File: src/rtl/iter_muldiv_unit.sv
// Multi-cycle unsigned MUL/MULHU/DIVU/REMU unit: shift-add multiply and restoring divide,
// one bit per clock. Define FAST_ZERO_EN for a two-cycle early-out on zero operands or divisor.
module iter_muldiv_unit #(
    parameter int unsigned WIDTH  = 32,
    parameter int unsigned ADDR_W = 5
) (
    input  logic              clk,
    input  logic              rst,
    input  logic              start,
    input  logic [1:0]        op,
    input  logic [WIDTH-1:0]  rs1_data,
    input  logic [WIDTH-1:0]  rs2_data,
    input  logic [ADDR_W-1:0] rd_addr,
    output logic              busy,
    output logic              Write,
    output logic [ADDR_W-1:0] D_address,
    output logic [WIDTH-1:0]  D_data
);

    localparam int unsigned CNT_W = (WIDTH > 1) ? $clog2(WIDTH) : 1;
    localparam logic [CNT_W-1:0] LAST_CNT = CNT_W'(WIDTH - 1);

    localparam logic [1:0] OP_MUL   = 2'b00;
    localparam logic [1:0] OP_MULHU = 2'b01;
    localparam logic [1:0] OP_DIVU  = 2'b10;
    localparam logic [1:0] OP_REMU  = 2'b11;

    typedef enum logic [1:0] {
        StIdle = 2'b00,
        StRun  = 2'b01,
        StDone = 2'b10
    } state_t;

    state_t              r_state;
    logic [1:0]          r_op;
    logic [WIDTH-1:0]    r_opa;
    logic [WIDTH-1:0]    r_opb;
    logic [ADDR_W-1:0]   r_rd;
    logic [CNT_W-1:0]    r_cnt;
    logic [2*WIDTH-1:0]  r_prod;
    logic [WIDTH-1:0]    r_rem;
    logic [WIDTH-1:0]    r_quo;
    logic                r_busy;
    logic                r_write;
    logic [ADDR_W-1:0]   r_d_addr;
    logic [WIDTH-1:0]    r_d_data;
`ifdef FAST_ZERO_EN
    logic                r_fast;
    logic                w_fast_hit;
    logic [WIDTH-1:0]    w_fast_result;
`endif

    logic [WIDTH:0]      w_mul_sum;
    logic [2*WIDTH-1:0]  w_prod_nxt;
    logic [WIDTH:0]      w_rem_shift;
    logic [WIDTH-1:0]    w_rem_sub;
    logic                w_q_bit;
    logic [WIDTH-1:0]    w_rem_nxt;
    logic [WIDTH-1:0]    w_quo_nxt;
    logic [WIDTH-1:0]    w_result;
    logic                w_finish;
    logic [WIDTH-1:0]    w_final;

    // Multiply: add multiplicand into the upper half on multiplier LSB, then shift right.
    always_comb begin
        w_mul_sum  = {1'b0, r_prod[2*WIDTH-1:WIDTH]} + (r_prod[0] ? {1'b0, r_opa} : '0);
        w_prod_nxt = {w_mul_sum, r_prod[WIDTH-1:1]};
    end

    // Divide: r_quo starts as the dividend and is shifted out MSB-first while quotient
    // bits enter at the LSB; a zero divisor naturally yields all-ones and the dividend.
    always_comb begin
        w_rem_shift = {r_rem, r_quo[WIDTH-1]};
        w_q_bit     = (w_rem_shift >= {1'b0, r_opb});
        w_rem_sub   = w_rem_shift[WIDTH-1:0] - r_opb;
        w_rem_nxt   = w_q_bit ? w_rem_sub : w_rem_shift[WIDTH-1:0];
        w_quo_nxt   = {r_quo[WIDTH-2:0], w_q_bit};
    end

    always_comb begin
        w_result = '0;
        unique case (r_op)
            OP_MUL:   w_result = w_prod_nxt[WIDTH-1:0];
            OP_MULHU: w_result = w_prod_nxt[2*WIDTH-1:WIDTH];
            OP_DIVU:  w_result = w_quo_nxt;
            OP_REMU:  w_result = w_rem_nxt;
            default:  w_result = '0;
        endcase
    end

`ifdef FAST_ZERO_EN
    always_comb begin
        w_fast_hit    = op[1] ? (rs2_data == '0) : ((rs1_data == '0) || (rs2_data == '0));
        w_fast_result = '0;
        unique case (r_op)
            OP_MUL, OP_MULHU: w_fast_result = '0;
            OP_DIVU:          w_fast_result = '1;
            OP_REMU:          w_fast_result = r_opa;
            default:          w_fast_result = '0;
        endcase
    end
`endif

    always_comb begin
        w_finish = (r_cnt == LAST_CNT);
        w_final  = w_result;
`ifdef FAST_ZERO_EN
        if (r_fast) begin
            w_finish = 1'b1;
            w_final  = w_fast_result;
        end
`endif
    end

    always_ff @(posedge clk or negedge rst) begin
        if (!rst) begin
            r_state  <= StIdle;
            r_op     <= '0;
            r_opa    <= '0;
            r_opb    <= '0;
            r_rd     <= '0;
            r_cnt    <= '0;
            r_prod   <= '0;
            r_rem    <= '0;
            r_quo    <= '0;
            r_busy   <= 1'b0;
            r_write  <= 1'b0;
            r_d_addr <= '0;
            r_d_data <= '0;
`ifdef FAST_ZERO_EN
            r_fast   <= 1'b0;
`endif
        end else begin
            r_write <= 1'b0;
            case (r_state)
                StIdle: begin
                    if (start) begin
                        r_op    <= op;
                        r_opa   <= rs1_data;
                        r_opb   <= rs2_data;
                        r_rd    <= rd_addr;
                        r_cnt   <= '0;
                        r_prod  <= {{WIDTH{1'b0}}, rs2_data};
                        r_rem   <= '0;
                        r_quo   <= rs1_data;
                        r_busy  <= 1'b1;
                        r_state <= StRun;
`ifdef FAST_ZERO_EN
                        r_fast  <= w_fast_hit;
`endif
                    end
                end
                StRun: begin
                    if (r_op[1]) begin
                        r_rem <= w_rem_nxt;
                        r_quo <= w_quo_nxt;
                    end else begin
                        r_prod <= w_prod_nxt;
                    end
                    r_cnt <= r_cnt + CNT_W'(1);
                    if (w_finish) begin
                        r_state  <= StDone;
                        // Register x0 is never written, but the result is still presented.
                        r_write  <= (r_rd != '0);
                        r_d_addr <= r_rd;
                        r_d_data <= w_final;
                    end
                end
                StDone: begin
                    r_state <= StIdle;
                    r_busy  <= 1'b0;
                end
                default: begin
                    r_state <= StIdle;
                    r_busy  <= 1'b0;
                end
            endcase
        end
    end

    assign busy      = r_busy;
    assign Write     = r_write;
    assign D_address = r_d_addr;
    assign D_data    = r_d_data;

endmodule

File: config.mk
export PLATFORM = asap7
export DESIGN_NAME = iter_muldiv_unit
export DESIGN_NICKNAME = d
export VERILOG_FILES = /design/src/rtl/iter_muldiv_unit.sv
export SDC_FILE = /design/constraint.sdc
export NUM_CORES = 1
export LEC_CHECK = 0
export ABC_AREA = 1
export BUFFER_PORTS_ARGS = -buffer_cell BUFx4_ASAP7_75t_R
export CAP_MARGIN = 20
export CORE_UTILIZATION = 30
export CORNER = TC
export CTS_CLUSTER_DIAMETER = 10
export CTS_CLUSTER_SIZE = 16
export DETAILED_ROUTE_END_ITERATION = 12
export MAX_ROUTING_LAYER = M5
export SYNTH_ARGS = -nofsm -noshare
export SYNTH_HDL_FRONTEND = slang
export SYNTH_SLANG_ARGS = --single-unit
File: constraint.sdc
# times in ps, capacitances in fF
create_clock -name clk -period 390 [get_ports clk]
set_clock_uncertainty 20 [all_clocks]
set_input_delay 78 -clock clk [delete_from_list [all_inputs] [get_ports clk]]
set_output_delay 78 -clock clk [all_outputs]
set_load 2 [all_outputs]
==> results by group, run 1 <==
Status
  – Status: complete, but fails checks
  – Failing checks: negative setup slack

STA
  – RSZ-0062 raised after global routing: true
  – Final Max Slew Viols: 0
  – Post-route worst setup slack: -27.3 ps
  – Final setup fails: 79
  – Normalized max-slew margin: 0.303
  – Worst-Margin Slew: 223 ps
  – Final period utilization: 1.07
  – FMAX: 2400 MHz
  – Final Hold Violating Endpoints: 0
  – Tmin final: 417 ps
  – Min Hold Slack: 5.25 ps

Power and ir drop
  – Leak Pwr: 0.277 µW
  – Net Sw Power: 3510 µW
  – Clock Power Share: 0.110
  – Total power: 7580 µW
  – Pwr dens: 21800 mW/mm²
  – Cell internal pwr: 4070 µW
  – Switching share of power: 0.463
  – Combinational power share: 0.705
  – Maximum VDD drop: 7.47 mV
  – Register share of total power: 0.184

CTS
  – CTS Buffer Depth: 3
  – Clk sinks: 245
  – CTS tree: done
  – H-tree depth: 1
  – Worst skew pair latency: 101 ps
  – Cts bufs inserted: 25
  – Root buf cell: BUFx8
  – Clk slew on worst S/H paths: 18 ps

Floorplanning
  – Die Height: 31.7 µm
  – Die width: 31.7 µm
  – Starting Density: 0.304
  – Die area: 0.00101 mm²
  – Row count: 109
  – Core area: 872 µm²
  – I/O pin cnt: 113

Cells and area
  – Ant diodes: 0
  – Total Nets Final: 2912
  – Filler cell count: 4262
  – Share of layout cells above drive strength 1: 0.340
  – Area grow syn2layout: 30.9%

Yosys
  – Leading area contributor after synthesis: DFFASRHQNx1
  – Seq cells post-synth: 245
  – Synthesized instance count: 2078
  – Cell Area, Synth: 265 µm²
  – Yosys synthesis warning count: 1
  – Ranking of synthesized cells by area: DFFASRHQNx1 35%, NOR2x1 9.2%, OAI21x1 7.3%
  – Cell variety after synth: 40
  – Asr flop ratio synth: 1.00
  – Sequential element share of the synthesized area: 0.350
  – Synthesized area per cell: 0.128 µm²
  – Top cells by count, synth: 307 x INVx1, 278 x NOR2x1, 245 x DFFASRHQNx1
  – Top-count cell post-synth: INVx1
  – Area fraction of the dominant cell type after synthesis: 0.350
  – Main flop type after synthesis: DFFASRHQNx1

Drt
  – Max Used Layer: M5
  – Drt pass-1 iters: 4
  – Total number of vias: 21900
  – Wl on M2: 2.88 mm
  – Final WL: 7.69 mm
  – Remaining DRCs: 0
  – Routed Antenna Nets: 0
  – Vias per cell: 7.00
  – M3 WL: 3.84 mm
  – DRT iter0 DRCs: 416
  – Wire length on M4: 771 µm
  – WL/cell: 2.46 µm

Flow run
  – Total of max-cap violations: 0

Worst setup path
  – Critical path class: register to register
  – Crit Path Max Fanout: 8
  – Req. time, crit path: 440 ps
  – Critical path startpoint category: register
  – Worst setup EP type: register
  – Crit path DAT: 467 ps

Placement
  – Final Wtd Congestion: 0.696
  – Port bufs: 112
  – HPWL after detailed placement: 6.01 mm

GRT
  – First-pass GRT wire length: 11.4 mm
  – Grt ovf: 0
  – Vias in the first global route: 19900
  – Pin count of the biggest net entering global routing: 99
  – Total GRT Usage: 0.118

Min path
  – Tightest Hold Check Type: primary input to register
==> layout make-up <==
class	instances	area, µm²	share of cell area
clock buffer	30	8.51	0.0245
clock inverter	12	2.00	0.00576
inverter	311	13.9	0.0401
multi-input combinational	1430	156	0.451
sequential	245	92.9	0.268
tap	273	7.96	0.0229
tie	245	10.7	0.0309
timing repair buffer	578	54.6	0.157
==> cell usage in the layout, fill, tap and decap left out, drive strengths merged, types with 42 or more instances in the layout <==
cell type / count
OA211: 59
NOR2: 283
TIEHI: 245
AND2: 51
OAI21: 166
XOR2: 43
INV: 320
DFFASRHQN: 245
NAND2: 229
AO21: 186
XNOR2: 42
AOI21: 137
BUF: 608
==> registers in the layout, summed over array words and instances (netlist names), 2 cells and up <==
register and count:
D_address 5, D_data 32, r_cnt 5, r_op 2
r_opa 32, r_opb 32, r_prod 64, r_quo 32
r_rd 5, r_rem 32, r_state 2
==> worst max-delay path: stages (launching register included) <==
cell and delay [ps]:
DFFASRHQNx1 75, XNOR2x1 39, NAND2x2 24, NOR2x1 20, AND2x4 25, NAND2x2 11
INVx2 8, NAND2x1 15, AOI21x1 19, NOR2x2 35, BUFx6f 34, NAND2x2 11
OAI21x1 10, AOI21x1 20, AOI21x1 15
==> kinds of logic after synthesis <==
kind of cell / Yosys count / share of synthesized area
AOI/OAI and AO/OA: 695 / 0.294
xor gates and xnor gates: 85 / 0.0523
adders and majority gates: 2 / 0.00154
buffers and inverters: 402 / 0.0788
DFF: 245 / 0.350
other: 1 / 0.000165
and+or+nand+nor: 648 / 0.223
==> per-stage QoR <==
stage	setup slack, ps	instance area, µm²	cells	setup TNS, ps	utilization
2_1_floorplan	-8.89	277	2322	-245	-
3_3_place_gp	-26.1	318	2937	-694	0.365
3_5_place_dp	-29.4	318	2937	-840	0.365
4_1_cts	-21.0	341	3094	-793	0.391
5_1_grt	-41.8	347	3124	-2237	0.398
6_report	-27.3	347	3124	-1101	0.398
==> worst paths after layout <==
kind	from	end	slack, ps	cells past startpoint
worst min-delay path	rs1_data[6]	r_opa[6]$_DFFE_PN0P_	5	3
worst max-delay path	r_opb[12]$_DFFE_PN0P_	D_data[24]$_DFFE_PN0P_	-27	14
min in group asynchronous	rst	r_opa[28]$_DFFE_PN0P_	12	4
worst max register to register	r_opb[12]$_DFFE_PN0P_	D_data[24]$_DFFE_PN0P_	-27	14
max in group asynchronous	rst	r_opb[7]$_DFFE_PN0P_	248	4
worst min register to register	D_data[6]$_DFFE_PN0P_	D_data[6]$_DFFE_PN0P_	39	1
==> repair_timing <==
item | in CTS | in global routing
setup endpoints to repair | 80 | 89
setup buffers | 36 | 31
hold buffers | 72 | 2
pin swaps | 95 | 110
gates resized for setup | 70 | 60
endpoints found under the hold margin | 99 | 6
gates cloned | 7 | 1
==> layer usage <==
layer  vias up  GRT usage
M5           0     0.0138
M4         142     0.0166
M1        8060          -
M7           -          -
M2       12400      0.219
M6           0          -
M3        1279      0.190
==> power groups by stage <==
stage | sequential (µW) | combinational, µW | clock [µW]
after floorplan | 1410 | 3630 | 0
after global routing | 1420 | 5560 | 872
final | 1400 | 5350 | 835
after global placement | 1410 | 4820 | 0
after detailed placement | 1410 | 4850 | 0
after CTS | 1400 | 5120 | 845
(Power assumes the default switching activity.)
==> run 2: changes to the inputs <==
- ABC_AREA: 1 -> not set
==> run 2 against run 1 <==
The flow still finishes with violations (negative setup slack); cell count is 2.7% lower; count of clock-buffer cells in the layout is 7 lower; area after synthesis is 3.7% higher; critical path type unchanged; largest power group unchanged.
==> results by group, run 2 <==
Worst setup path
  – Worst setup EP type: register
  – Crit Path Max Fanout: 4 (-4)
  – Req. time, crit path: 441 ps (about the same)
  – Path depth of the worst reg2reg path: 12 (-2)
  – Crit path DAT: 536 ps (+69 ps)
  – Critical path startpoint category: register
  – Critical path class: register to register

STA
  – Final Hold Violating Endpoints: 0 (unchanged)
  – RSZ-0062 raised after global routing: true
  – Normalized max-slew margin: 0.0706 (-0.233)
  – Final Max Slew Viols: 0 (unchanged)
  – Worst-Margin Slew: 297 ps (+74.4 ps)
  – FMAX: 2060 MHz (-14%)
  – Tmin final: 485 ps (+67.5 ps)
  – Post-route worst setup slack: -94.7 ps (-67.5 ps)
  – Final period utilization: 1.24 (+0.173)
  – Setup TNS: -5304 ps (-4203 ps)
  – Final setup fails: 89 (+13%)

Status
  – Failing checks: negative setup slack
  – Status: complete, but fails checks

Yosys
  – Cell variety after synth: 47 (+18%)
  – Largest family of logic cells by synthesized area: compound AO/OA/AOI/OAI gates
  – Xor/xnor share of the synthesized area: 0.0848 (+0.0325)
  – Main flop type after synthesis: DFFASRHQNx1
  – Cell Area, Synth: 275 µm² (+3.7%)
  – Ranking of synthesized cells by area: DFFASRHQNx1 34%, XNOR2x2 7.9%, AO21x1 5.6%
  – Adder-cell share of the synthesized area: 0.0220 (+0.0205)
  – Area fraction of the dominant cell type after synthesis: 0.338 (-0.0127)
  – Synthesized area per cell: 0.134 µm² (+5.4%)
  – Synthesized instance count: 2045 (-1.6%)
  – Top-count cell post-synth: DFFASRHQNx1
  – Simple-Gate Fraction of Synth Area: 0.211 (-0.0118)
  – Leading area contributor after synthesis: DFFASRHQNx1
  – Top cells by count, synth: 245 x DFFASRHQNx1, 183 x INVx1, 175 x AO21x1
  – Compound-gate portion of the synthesized area: 0.278 (-0.0160)
  – Yosys synthesis warning count: 1 (unchanged)
  – Asr flop ratio synth: 1.00 (unchanged)
  – Sequential element share of the synthesized area: 0.338 (-0.0127)
  – Seq cells post-synth: 245 (unchanged)

Cells and area
  – Largest reg by FF count: r_prod
  – Most frequent cells in the layout: 377 x BUFx3, 245 x DFFASRHQNx1, 245 x TIEHIx1
  – Filler cell count: 4373 (+2.6%)
  – Share of layout cells above drive strength 1: 0.452 (+0.112)
  – Area grow syn2layout: 27.3%
  – Largest register FFs: 64 (unchanged)
  – Most common cell after layout, fill and taps aside: BUFx3
  – Ant diodes: 0 (unchanged)
  – Final core utilization: 0.386 (-0.0114)
  – Total Nets Final: 2830 (-2.8%)

GRT
  – Total GRT Usage: 0.123 (+0.00521)
  – First-pass GRT wire length: 12.3 mm (+7.6%)
  – Grt ovf: 0 (unchanged)
  – Vias in the first global route: 20400 (+2.9%)
  – Pin count of the biggest net entering global routing: 130 (+31%)

Drt
  – Routed Antenna Nets: 0 (unchanged)
  – WL/cell: 2.76 µm (+12%)
  – Total number of vias: 23100 (+5.5%)
  – DRT iter0 DRCs: 614 (+48%)
  – Drt pass-1 iters: 4 (unchanged)
  – Vias per cell: 7.59 (+8.4%)
  – Remaining DRCs: 0 (unchanged)
  – Final WL: 8.40 mm (+9.2%)

CTS
  – Root buf cell: BUFx8
  – Worst skew pair latency: 95 ps (-6 ps)
  – Clk sinks: 245 (unchanged)
  – H-tree depth: 1 (unchanged)
  – CTS Buffer Depth: 3 (unchanged)
  – Clk slew on worst S/H paths: 15 ps (-3 ps)
  – CTS tree: done
  – Cts bufs inserted: 22 (-12%)

Floorplanning
  – Starting Density: 0.303 (-0.000378)
  – Core area: 906 µm² (+3.9%)
  – Die Height: 32.3 µm (+1.7%)
  – Die area: 0.00104 mm² (+3.5%)
  – Die width: 32.3 µm (+1.7%)
  – I/O pin cnt: 113 (unchanged)
  – Row count: 111 (+1.8%)

Power and ir drop
  – Register share of total power: 0.178 (-0.006)
  – Cell internal pwr: 4920 µW (+21%)
  – Pwr dens: 24100 mW/mm² (+11%)
  – Maximum VDD drop: 8.37 mV (+12%)
  – Net Sw Power: 3530 µW (+0.54%)
  – Switching share of power: 0.418 (-0.0456)
  – Clock Power Share: 0.084 (-0.026)
  – Combinational power share: 0.738 (+0.033)
  – Leak Pwr: 0.286 µW (+3.4%)

Placement
  – Port bufs: 112 (unchanged)
  – HPWL after detailed placement: 6.45 mm (+7.3%)
  – Dpl ws: -85.4 ps (-56.0 ps)
  – Final Wtd Congestion: 0.682 (-2.1%)

Min path
  – Tightest Hold Check Type: primary input to register
  – Worst hold path cell count: 3 (unchanged)

Flow run
  – Total of max-cap violations: 0 (unchanged)
run 2: critical path, cell delays in order (launching register included):
cell and delay, ps:
DFFASRHQNx1 69, OR3x1 42, FAx1 30, INVx1 22, OR4x1 35, OA211x2 43, OA211x2 35, OA21x2 26
OA21x2 27, OAI22x1 27, AO21x1 29, OA211x2 28, OA31x2 26
run 2: stage by stage:
| stage | area, µm² | hold WS, ps | total power [µW] | cells |
|---|---|---|---|---|
| floorplan | 287 | 35.2 | 5750 | 2289 |
| global placement | 332 | 37.9 | 7330 | 2929 |
| detailed placement | 332 | 38.7 | 7370 | 2929 |
| CTS | 347 | 0.229 | 8320 | 3025 |
| global route | 350 | 1.79 | 8720 | 3041 |
| finish | 350 | 8.11 | 8450 | 3041 |
run 2: final timing paths:
| kind | from | endpoint | slack (ps) |
|---|---|---|---|
| worst max register to register | r_prod[0]$_DFFE_PN0P_ | D_data[31]$_DFFE_PN0P_ | -95 |
| max in group asynchronous | rst | D_address[3]$_DFFE_PN0P_ | 224 |
| worst min register to register | D_data[4]$_DFFE_PN0P_ | D_data[4]$_DFFE_PN0P_ | 39 |
| worst max-delay path | r_prod[0]$_DFFE_PN0P_ | D_data[31]$_DFFE_PN0P_ | -95 |
| worst min-delay path | rd_addr[2] | r_rd[2]$_DFFE_PN0P_ | 8 |
| min in group asynchronous | rst | D_data[30]$_DFFE_PN0P_ | 16 |
run 2: power by group through the flow:
stage	registers, µW	logic [µW]	clock network (µW)
3_3_place_gp	1510	5820	0
6_report	1500	6240	712
5_1_grt	1520	6460	746
3_5_place_dp	1510	5850	0
4_1_cts	1500	6100	719
2_1_floorplan	1510	4240	0
run 2: kinds of logic after synthesis:
family	count (synthesis)
xor+xnor	145
flops	245
compound gates	655
buf+inv	321
other cells	1
fa+ha+maj	45
simple gates	633
run 2: routing by layer:
metal  wire [µm]  vias up  GRT usage
M4           796      131     0.0174
M7             0        -          -
M6             0        0          -
M5           178        0     0.0134
M3          4220     1451      0.199
M1             -     8337          -
M2          3200    13100      0.229
run 2: final cells by class:
type                            count  area [µm²]  share of cell area
Tap cell                          278        8.11              0.0232
Tie cell                          245        10.7              0.0306
Clock buffer                       23        6.94              0.0198
Timing Repair Buffer              579        56.6               0.162
Sequential cell                   245        92.9               0.265
Multi-Input combinational cell   1478         166               0.473
Inverter                          183        8.00              0.0229
Clock inverter                     10        1.21             0.00346
run 2: repair_timing:
| item | CTS | global route |
|---|---|---|
| setup endpoints to repair | 89 | 91 |
| setup buffers | 33 | 19 |
| gates resized for setup | 38 | 24 |
| hold buffers | 30 | 0 |
| pin swaps | 60 | 88 |
| gates cloned | 2 | 1 |
| hold endpoints to repair | 59 | 0 |
==> run 3: changes to the inputs <==
- clock period: 390 -> 410 ps (I/O delays scaled with it)
==> run 3 against run 2 <==
Clock power hardly changed; the flow still finishes with violations (negative setup slack); highest routed layer unchanged; sequential power is 3% lower; critical path depth stayed put.
==> results by group, run 3 (synthesized netlist as in run 2, its figures left out) <==
STA
  – Final Max Slew Viols: 0 (unchanged)
  – FMAX: 2080 MHz (+1.0%)
  – Final Hold Violating Endpoints: 0 (unchanged)
  – Final setup fails: 85 (-4.5%)
  – Tmin final: 480 ps (-5.01 ps)
  – Normalized max-slew margin: 0.367 (+0.296)
  – Final period utilization: 1.17 (-0.0728)
  – Post-route worst setup slack: -69.7 ps (+25.0 ps)
  – RSZ-0062 raised after global routing: true
  – Worst-Margin Slew: 203 ps (-94.8 ps)

CTS
  – Cts bufs inserted: 22 (unchanged)
  – Root buf cell: BUFx8
  – CTS Buffer Depth: 3 (unchanged)
  – Clk sinks: 245 (unchanged)
  – Worst skew pair latency: 97 ps (+2 ps)
  – H-tree depth: 1 (unchanged)
  – Clk slew on worst S/H paths: 14 ps (about the same)
  – CTS tree: done

Floorplanning
  – I/O pin cnt: 113 (unchanged)
  – Row count: 111 (unchanged)
  – Die width: 32.3 µm (unchanged)
  – Die Height: 32.3 µm (unchanged)
  – Starting Density: 0.303 (unchanged)
  – Core area: 906 µm² (unchanged)
  – Die area: 0.00104 mm² (unchanged)

Placement
  – Port bufs: 112 (unchanged)
  – Final Wtd Congestion: 0.675 (-0.94%)
  – HPWL after detailed placement: 6.44 mm (-0.24%)
  – Placed Cells: 2884 (-1.5%)

Worst setup path
  – Crit path DAT: 530 ps (-6 ps)
  – Worst R2R Setup Slack: -70 ps (+25 ps)
  – Req. time, crit path: 460 ps (+19 ps)
  – RR Endpoint: D_data[31]$_DFFE_PN0P_
  – Path depth of the worst reg2reg path: 12 (unchanged)
  – Slowest cell on crit path: DFFASRHQNx1
  – CP most frequent cell: OA211x2
  – Crit Path Max Fanout: 4 (unchanged)
  – Critical path startpoint category: register
  – CP cell instances: OR3x1 > FAx1 > INVx1 > OR4x1 > OA211x2 > OA211x2 > OA21x2 > OA21x2 > OAI22x1 > AO21x1 > OA211x2 > OA31x2
  – Worst setup EP type: register
  – Critical R2R Launch: r_prod[0]$_DFFE_PN0P_
  – Critical path class: register to register
  – Crit-path max cell delay: 65 ps (-4 ps)

Status
  – Failing checks: negative setup slack
  – Status: complete, but fails checks

Drt
  – Final WL: 8.57 mm (+2.1%)
  – Total number of vias: 23400 (+1.3%)
  – Vias per cell: 7.80 (+2.9%)
  – Routed Antenna Nets: 0 (unchanged)
  – WL/cell: 2.86 µm (+3.7%)
  – Remaining DRCs: 0 (unchanged)
  – DRT iter0 DRCs: 743 (+21%)
  – Drt pass-1 iters: 6 (+2)

Power and ir drop
  – Leak Pwr: 0.279 µW (-2.4%)
  – Total power: 7990 µW (-5.5%)
  – Pwr dens: 23100 mW/mm² (-4.5%)
  – Maximum VDD drop: 7.87 mV (-5.9%)

Cells and area
  – Filler cell count: 4277 (-2.2%)
  – Area grow syn2layout: 26.0%
  – Final core utilization: 0.382 (-0.00404)
  – Largest reg by FF count: r_prod
  – Layout Cells excl Fill: 2993 (-1.6%)
  – Most frequent cells in the layout: 335 x BUFx3, 245 x DFFASRHQNx1, 245 x TIEHIx1
  – Most common cell after layout, fill and taps aside: BUFx3
  – Share of layout cells above drive strength 1: 0.445 (-0.00748)
  – Ant diodes: 0 (unchanged)
  – Total Nets Final: 2779 (-1.8%)
  – Largest register FFs: 64 (unchanged)

GRT
  – First-pass GRT wire length: 12.4 mm (+0.97%)
  – Grt ovf: 0 (unchanged)
  – Pin count of the biggest net entering global routing: 130 (unchanged)
  – Total GRT Usage: 0.125 (+0.00177)
  – Vias in the first global route: 20600 (+0.82%)

Min path
  – Tightest Hold Check Type: primary input to asynchronous set/reset pin

Flow run
  – Total of max-cap violations: 0 (unchanged)
## run 3: cell types whose count changed in the layout (fill, tap and decap cells not counted), moves of 3 or more
| cell | before | now |
|---|---|---|
| BUFx6f | 48 | 36 |
| BUFx3 | 377 | 335 |
| BUFx4f | 0 | 4 |
| BUFx12f | 8 | 5 |
| AND3x1 | 45 | 42 |
| BUFx10 | 1 | 8 |
## run 3: timing repair
action,4_1_cts,5_1_grt
pin swaps,90,60
hold buffers,29,0
cloned,7,1
setup buffers,33,12
endpoints found under the hold margin,43,0
gates resized for setup,63,14
endpoints found under the setup margin,87,87
## run 3: cell type report
| cell class | count | area [µm²] | share of cell area |
|---|---|---|---|
| clock inverter | 8 | 1.71 | 0.00492 |
| timing repair buffer | 528 | 51.3 | 0.148 |
| tie | 245 | 10.7 | 0.0309 |
| tap | 278 | 8.11 | 0.0234 |
| sequential | 245 | 92.9 | 0.268 |
| clock buffer | 28 | 7.68 | 0.0222 |
| inverter | 183 | 8.03 | 0.0232 |
| multi-input combinational | 1478 | 166 | 0.479 |
## run 3: where the power goes
group / switching, µW / internal (µW) / total, µW
Clock: 309 / 406 / 715
Combinational: 2750 / 3080 / 5830
Sequential: 317 / 1130 / 1450
## run 3: how the worst max path moves through the flow
stage / depth (start not counted) / to / slack (ps) / start
6_report: 12 / D_data[31]$_DFFE_PN0P_ / -70 / r_prod[0]$_DFFE_PN0P_
5_1_grt: 12 / D_data[31]$_DFFE_PN0P_ / -77 / r_prod[0]$_DFFE_PN0P_
4_1_cts: 12 / D_data[31]$_DFFE_PN0P_ / -70 / r_prod[0]$_DFFE_PN0P_
3_5_place_dp: 12 / D_data[31]$_DFFE_PN0P_ / -69 / r_prod[0]$_DFFE_PN0P_
3_3_place_gp: 12 / r_prod[55]$_DFFE_PN0P_ / -62 / r_prod[0]$_DFFE_PN0P_
2_1_floorplan: 19 / D_data[31]$_DFFE_PN0P_ / -169 / r_prod[0]$_DFFE_PN0P_
## run 3: metal layers
layer  wire length (µm)  share of wire  vias up  global-route usage
M1                    -              -     8238                   -
M2                 3260           0.38    13400               0.236
M3                 4260           0.50     1595               0.200
M4                  839          0.098      148              0.0141
M5                  211          0.025        0              0.0158
M6                    0              0        0                   -
M7                    0              0        -                   -
## run 3: worst max-delay path: cells and delay by family, from the launching register on
| family | cells | cell delay, ps |
|---|---|---|
| AO/OA/AOI/OAI | 8 | 237 |
| adder cells (fa/ha/maj) | 1 | 32 |
| buffers and inverters | 1 | 22 |
| flip-flops | 1 | 65 |
| AND/OR/NAND/NOR | 2 | 76 |
## run 3: through the flow
stage               instance area, µm²  hold slack [ps]  setup WS, ps  setup TNS [ps]
global placement                   328             39.3         -62.3           -2929
CTS                                345             3.01         -70.2           -3228
global route                       346             4.22         -77.0           -4110
detailed placement                 328             38.8         -68.6           -3335
finish                             346             9.31         -69.7           -3568
floorplan                          287             35.2          -169           -5109
